<file path="config.mk">
export PLATFORM = ihp-sg13g2
export DESIGN_NAME = muxn_rr_sel
export DESIGN_NICKNAME = d
export VERILOG_FILES = /design/src/rtl/muxn_rr_sel.sv
export SDC_FILE = /design/constraint.sdc
export NUM_CORES = 1
export LEC_CHECK = 0
export ABC_AREA = 1
export ABC_CLOCK_PERIOD_IN_PS = 3600
export BUFFER_PORTS_ARGS = -buffer_cell sg13g2_buf_1
export CORE_MARGIN = 20
export CORE_UTILIZATION = 42
export CTS_BUF_LIST = sg13g2_buf_16
export CTS_CLUSTER_SIZE = 8
export DETAILED_ROUTE_END_ITERATION = 10
export PLACE_DENSITY = 0.72
export SLEW_MARGIN = 20
export SYNTH_ARGS = -nofsm -noshare
export SYNTH_HDL_FRONTEND = slang
export SYNTH_SLANG_ARGS = --single-unit
</file>
<file path="constraint.sdc">
create_clock -name clk -period 3.6 [get_ports clk]
set_clock_uncertainty 0.05 [all_clocks]
set_input_delay 0.18 -clock clk [delete_from_list [all_inputs] [get_ports clk]]
set_output_delay 0.18 -clock clk [all_outputs]
set_load 0.02 [all_outputs]
</file>
<file path="src/rtl/muxn_rr_sel.sv">
// N-channel valid/ready selector with a registered output stage; fixed-select or round-robin grant.
// Optional MUXN_XFER_CNT_EN adds a saturating 16-bit output-transfer counter (xfer_cnt).
module muxn_rr_sel #(
  parameter int WIDTH    = 8,
  parameter int CHANNELS = 4,
  parameter int SELW     = 2
) (
  input  logic                      clk,
  input  logic                      reset,
  input  logic                      mode,
  input  logic [SELW-1:0]           sel,
  input  logic [CHANNELS*WIDTH-1:0] in_data,
  input  logic [CHANNELS-1:0]       in_valid,
  output logic [CHANNELS-1:0]       in_ready,
  output logic [WIDTH-1:0]          out_data,
  output logic                      out_valid,
  input  logic                      out_ready,
  output logic [SELW-1:0]           out_chan
`ifdef MUXN_XFER_CNT_EN
  ,
  output logic [15:0]               xfer_cnt
`endif
);

  localparam logic [SELW:0] CH_EXT = (SELW+1)'(CHANNELS);

  logic [WIDTH-1:0] chan_data [CHANNELS];
  logic [WIDTH-1:0] out_data_q, out_data_d;
  logic             out_valid_q, out_valid_d;
  logic [SELW-1:0]  out_chan_q, out_chan_d;
  logic [SELW-1:0]  ptr_q, ptr_d;
  logic             load_en;
  logic             grant_vld;
  logic [SELW-1:0]  grant_idx;
  logic [SELW:0]    rr_idx;
  logic             xfer;

  genvar gi;
  generate
    for (gi = 0; gi < CHANNELS; gi++) begin : g_unpack
      assign chan_data[gi] = in_data[gi*WIDTH +: WIDTH];
    end
  endgenerate

  assign load_en = ~out_valid_q | out_ready;

  // Round-robin scans from ptr downward in priority; iterating backwards lets the nearest valid win.
  always_comb begin
    grant_vld = 1'b0;
    grant_idx = '0;
    rr_idx    = '0;
    if (!mode) begin
      if (({1'b0, sel} < CH_EXT) && in_valid[sel]) begin
        grant_vld = 1'b1;
        grant_idx = sel;
      end
    end else begin
      for (int k = CHANNELS - 1; k >= 0; k--) begin
        rr_idx = {1'b0, ptr_q} + (SELW+1)'(k);
        if (rr_idx >= CH_EXT) begin
          rr_idx = rr_idx - CH_EXT;
        end
        if (in_valid[rr_idx[SELW-1:0]]) begin
          grant_vld = 1'b1;
          grant_idx = rr_idx[SELW-1:0];
        end
      end
    end
  end

  always_comb begin
    in_ready = '0;
    for (int i = 0; i < CHANNELS; i++) begin
      in_ready[i] = load_en & grant_vld & (grant_idx == SELW'(i));
    end
  end

  assign xfer = load_en & grant_vld;

  always_comb begin
    out_valid_d = out_valid_q;
    out_data_d  = out_data_q;
    out_chan_d  = out_chan_q;
    ptr_d       = ptr_q;
    if (xfer) begin
      out_valid_d = 1'b1;
      out_data_d  = chan_data[grant_idx];
      out_chan_d  = grant_idx;
      ptr_d       = (grant_idx == SELW'(CHANNELS - 1)) ? '0 : grant_idx + SELW'(1);
    end else if (out_valid_q & out_ready) begin
      out_valid_d = 1'b0;
    end
  end

  always_ff @(posedge clk) begin
    if (!reset) begin
      out_valid_q <= 1'b0;
      out_data_q  <= '0;
      out_chan_q  <= '0;
      ptr_q       <= '0;
    end else begin
      out_valid_q <= out_valid_d;
      out_data_q  <= out_data_d;
      out_chan_q  <= out_chan_d;
      ptr_q       <= ptr_d;
    end
  end

  assign out_valid = out_valid_q;
  assign out_data  = out_data_q;
  assign out_chan  = out_chan_q;

`ifdef MUXN_XFER_CNT_EN
  logic [15:0] cnt_q, cnt_d;

  always_comb begin
    cnt_d = cnt_q;
    if (out_valid_q & out_ready & (cnt_q != 16'hFFFF)) begin
      cnt_d = cnt_q + 16'd1;
    end
  end

  always_ff @(posedge clk) begin
    if (!reset) begin
      cnt_q <= '0;
    end else begin
      cnt_q <= cnt_d;
    end
  end

  assign xfer_cnt = cnt_q;
`endif

endmodule
</file>
==> results.cfg, run 1 <==
[worst_setup_path]
critPathMaxFanout = 8
reg2reg_to = ptr_q[1]
r2r-start = ptr_q[0]
r2r_cells = 13
critPathCaptureType = output pin
critPathKind = reg2out
critical_path_arrival_ps = 1680
r2r_setup_slack_ps = 1740
required_ps = 3370
startpoint_type = flop

[clock_network]
clock_sinks = 13
root_buffer = buf_16
htree_levels = 1
clk_latency_ps = 120
cts_resized = 0
tritoncts = built
cts_setup_buffers = 0
clockBufferDepth = 2
cts_buffers = 3
cts_hold_buf = 0
clk_pin_slew_ps = 20

[die]
die_y_um = 113
pin_count = 57
dieArea_um2 = 12700
core_area_um2 = 4900
rows = 18
taps = 0
floorplan.initialDensity_pct = 45.1
dieWidth_um = 113

[routing]
metal3WireLength_mm = 2.29
ant_nets = 0
dr.first_iter.drc_count = 46
post_drt_wl_per_cell_um = 20.1
dr.pass1.iters = 4
metal4WireLength_um = 216
top_layer = Metal4
vias_per_cell = 5.13
num_vias = 1360
drcViolationCount = 0
wl_metal2_mm = 2.80
routed_wl_mm = 5.31

[hold_path]
hp-class = in2reg
hold_depth = 3
hp-start = reset
holdPathEnd = out_chan[0]

[synthesis]
synth_cells = 188
postSynthAreaPerCell_um2 = 11.7
synth_seq_cells = 13
ys_warn_count = 1
synth.distinct_cells = 26
ys_seq_area_share_pct = 28.8
synth.cell_area_um2 = 2210

[cells_and_area]
diodes = 0
postLayoutCellArea_um2 = 2800
final_net_count = 308
final_common_cell = buf_1
area_growth_pct = 26.9
post-route-util_pct = 57.2
final_cell_mix = buf_1, inv_1, nand3_1, nand2_1, nor2_1
drive_gt1_share_pct = 8.68
final_cells = 265

[pwr]
vdd_drop_max_v = 0.00106
power.density_nw_per_um2 = 205
total_power_mw = 0.576
leakagePower_nw = 139

[grt]
grt_pass1_wl_mm = 8.44
grt.total_usage_pct = 6.03
grt_max_degree = 9
overflow = 0
grt_antenna_before_repair = 0
grt_pass1_vias = 1391

[sta]
worst_pin_slew_ps = 177
rsz0062_at_grt = false
fin_crit_sh_pct = 53.0
timing.fmax_mhz = 524
worst_slew_margin_rel_pct = 92.9
hold_ws_ps = 183
setup-violations-final = 0
fin_crit_ps = 1910
hold_viol_final = 0
fin_setup_tns_ps = 0
maxSlewViolCount = 0
worst_slack_ps = 1690
fanout_violations = 0

[run_status]
status = completed

[flow_run]
cap_viol_max_count = 0

[placement]
dpl_worst_slack_ps = 1770
gp_congestion = 0.563
dp_cells = 261
portBuffers = 56
hpwl_mm = 4.52
placedInstanceArea_um2 = 2660
final cells by class:
type | count | area (µm²)
clock inverters | 1 | 5.44
inverters | 26 | 143
tie cells | 13 | 94.3
fillers | 312 | 2100
flip-flops and latches | 13 | 637
multi-input cells | 139 | 1280
clock buffers | 3 | 136
repair buffers | 70 | 508
critical path, cell delays in order (launching register included):
cell,delay [ps]
dfrbpq_1,240
buf_1,200
inv_2,80
nand2_1,50
nand2_2,70
nand2_1,50
nand3_1,100
nand2_1,60
nand2_2,50
nand2_2,40
nand2_2,60
nand2_2,70
buf_1,180
nand3_1,140
inv_1,50
buf_1,120
cells by family after synthesis:
logic type,share of synthesized area (%)
and+or+nand+nor,44.9
buffers and inverters,13.0
AOI/OAI and AO/OA,11.6
DFF,28.8
xor gates and xnor gates,1.31
other,0.329
worst max-delay path by stage:
stage	slack [ps]	start	to
floorplan	2240	ptr_q[0]	ptr_q[1]
global placement	1840	ptr_q[0]	in_ready[0]
detailed placement	1770	ptr_q[0]	ptr_q[1]
CTS	1690	ptr_q[0]	in_ready[1]
global route	1480	ptr_q[0]	in_ready[1]
finish	1690	ptr_q[0]	in_ready[1]
power by group:
part	switching, mW	internal (mW)
sequential	0.00836	0.222
clock	0.0437	0.122
combinational	0.111	0.0681
layer usage:
layer / vias to the layer above / GRT usage, %
Metal5: - / 0
Metal4: 0 / 0
Metal3: 38 / 9.17
Metal2: 557 / 15.8
Metal1: 765 / -
Yosys cell counts:
cell type	n	share of area, %
a21oi_1	15	6.2
dfrbpq_1	13	29
nor2b_2	2	1.2
nand2_1	20	6.6
a22oi_1	1	0.49
nor2_1	17	5.6
inv_2	1	0.33
nand2_2	12	5.9
nor2b_1	14	5.8
buf_16	1	2.1
buf_8	2	2.1
buf_1	2	0.66
inv_1	25	6.2
nand2b_1	3	1.2
nand4_1	12	5.9
xnor2_1	1	0.66
nand3_1	25	10
a21o_1	1	0.58
nor2_2	3	1.5
a21oi_2	1	0.66
xor2_1	1	0.66
tiehi	1	0.33
buf_2	4	1.6
nor3_1	1	0.41
nand2b_2	1	0.66
o21ai_1	9	3.7
registers in the layout (all words and copies together), names as in the netlist:
register   cells
out_data       8
out_valid      1
out_chan       2
ptr_q          2
Power figures use the tool's default switching activity.
==> inputs of run 2 (changes only) <==
Settings changed: ABC_AREA 1 to 0, ABC_CLOCK_PERIOD_IN_PS 3600 to 1900, PLACE_DENSITY 0.72 to 0.7.
Clock period 3.6 ns to 1.9 ns, I/O delays scaled along.
==> results.cfg, run 2 <==
[run_status]
status = completed

[pwr]
vdd_drop_max_v = 0.00342
power.density_nw_per_um2 = 327
total_power_mw = 1.03
leakagePower_nw = 176

[synthesis]
ys_warn_count = 1
ys_seq_area_share_pct = 24.7
synth-compound-area-share_pct = 18.5
synth.distinct_cells = 32
ys_top_cells_by_count = and2_1, nand3_1, nand2b_1, dfrbpq_1
postSynthAreaPerCell_um2 = 13.1
yosys.area.top_type = dfrbpq_1
synth_top_cells_by_area = dfrbpq_1, and2_1, nand3_1
synth_comb_area_leader = simple AND/OR/NAND/NOR gates
synth_cells = 196
synth.cell_area_um2 = 2570
synth_ff_type = dfrbpq_1
synth_top_area_share_pct = 24.7
synth_seq_cells = 13
yosys-mux-area-fraction_pct = 8.60
yosys.area_share.simple_pct = 40.0
synth_xor_area_share_pct = 0.564

[worst_setup_path]
startpoint_type = flop
critPathKind = reg2out
r2r-start = ptr_q[1]
crit_start = ptr_q[1]
critical_path_arrival_ps = 1540
critPathMaxFanout = 7
required_ps = 1750
critPathCaptureType = output pin

[clock_network]
clk_latency_ps = 120
cts_buffers = 3
tritoncts = built
htree_levels = 1
clk_pin_slew_ps = 20
cts_hold_buf = 0
root_buffer = buf_16
cts_setup_buffers = 0
clockBufferDepth = 2
clock_sinks = 13
cts_resized = 0

[sta]
maxSlewViolCount = 0
hold_viol_final = 0
hold_ws_ps = 131
setup-violations-final = 0
fanout_violations = 0
worst_pin_slew_ps = 327
rsz0062_at_grt = false
worst_slack_ps = 213
fin_crit_ps = 1690
fin_crit_sh_pct = 88.8
timing.fmax_mhz = 593
worst_slew_margin_rel_pct = 87.0
fin_setup_tns_ps = 0

[die]
dieWidth_um = 118
die_y_um = 118
core_area_um2 = 5880
pin_count = 57
rows = 20
dieArea_um2 = 14000
floorplan.initialDensity_pct = 43.8
taps = 0

[placement]
gp_congestion = 0.516
hpwl_mm = 5.37
dp_cells = 265
dpl_worst_slack_ps = 265
placedInstanceArea_um2 = 3000
portBuffers = 56

[cells_and_area]
final_common_cell = buf_1
final_cells = 269
area_growth_pct = 22.2
postLayoutCellArea_um2 = 3150
final_cell_mix = buf_1, and2_1, nand3_1, nand2b_1
post-route-util_pct = 53.5
diodes = 0
fillerInstances = 396
drive_gt1_share_pct = 3.35
largest_register_ffs = 8
final_net_count = 312

[grt]
grt_pass1_vias = 1637
grt.total_usage_pct = 6.15
grt_pass1_wl_mm = 9.84
grt_max_degree = 9
grt_antenna_before_repair = 0
overflow = 0

[flow_run]
cap_viol_max_count = 0

[routing]
drcViolationCount = 0
num_vias = 1595
dr.first_iter.drc_count = 68
ant_nets = 0
routed_wl_mm = 6.30
dr.pass1.iters = 4
vias_per_cell = 5.93
post_drt_wl_per_cell_um = 23.4

[hold_path]
hp-class = in2reg
hp-start = reset
==> run 2: critical path, cell delays in order, from the launching register on <==
cell and delay [ps]:
dfrbpq_1 220, buf_1 170, mux2_1 190, a221oi_1 190, a21oi_1 180, buf_1 180
nor3_1 130, buf_1 150
==> run 2: final timing paths <==
kind	cells past startpoint	slack [ps]	to
max	7	210	in_ready[3]
min	3	130	out_chan[0]
max reg2reg	7	320	out_data[5]
min reg2reg	2	270	out_data[7]
==> run 2: logic make-up (layout without fill, tap and decap cells) <==
| kind of cell | after synthesis | count (layout) |
|---|---|---|
| compound gates | 43 | 43 |
| xor+xnor | 1 | 1 |
| buf+inv | 17 | 78 |
| flops | 13 | 13 |
| mux | 11 | 11 |
| other cells | 1 | 13 |
| simple gates | 110 | 110 |
==> run 2: report_power, final <==
| part | switching (mW) | total [mW] | internal (mW) |
|---|---|---|---|
| clock | 0.0804 | 0.312 | 0.231 |
| combinational | 0.167 | 0.288 | 0.122 |
| sequential | 0.0133 | 0.430 | 0.416 |
==> run 2: per-layer routing <==
metal	up-vias	wire (µm)	part of all wire, %	track usage [%]
Metal5	-	0	0	0
Metal4	0	160	2.5	0
Metal3	42	2820	45	9.67
Metal2	700	3330	53	15.7
Metal1	853	-	-	-
==> run 2: area by class of cell <==
type / instances / area, µm² / area share [%]
Multi-Input combinational cell: 165 / 1740 / 55.3
Sequential cell: 13 / 637 / 20.2
Timing Repair Buffer: 70 / 512 / 16.3
Clock buffer: 3 / 136 / 4.33
Tie cell: 13 / 94.3 / 3.00
Inverter: 4 / 21.8 / 0.692
Clock inverter: 1 / 5.44 / 0.173
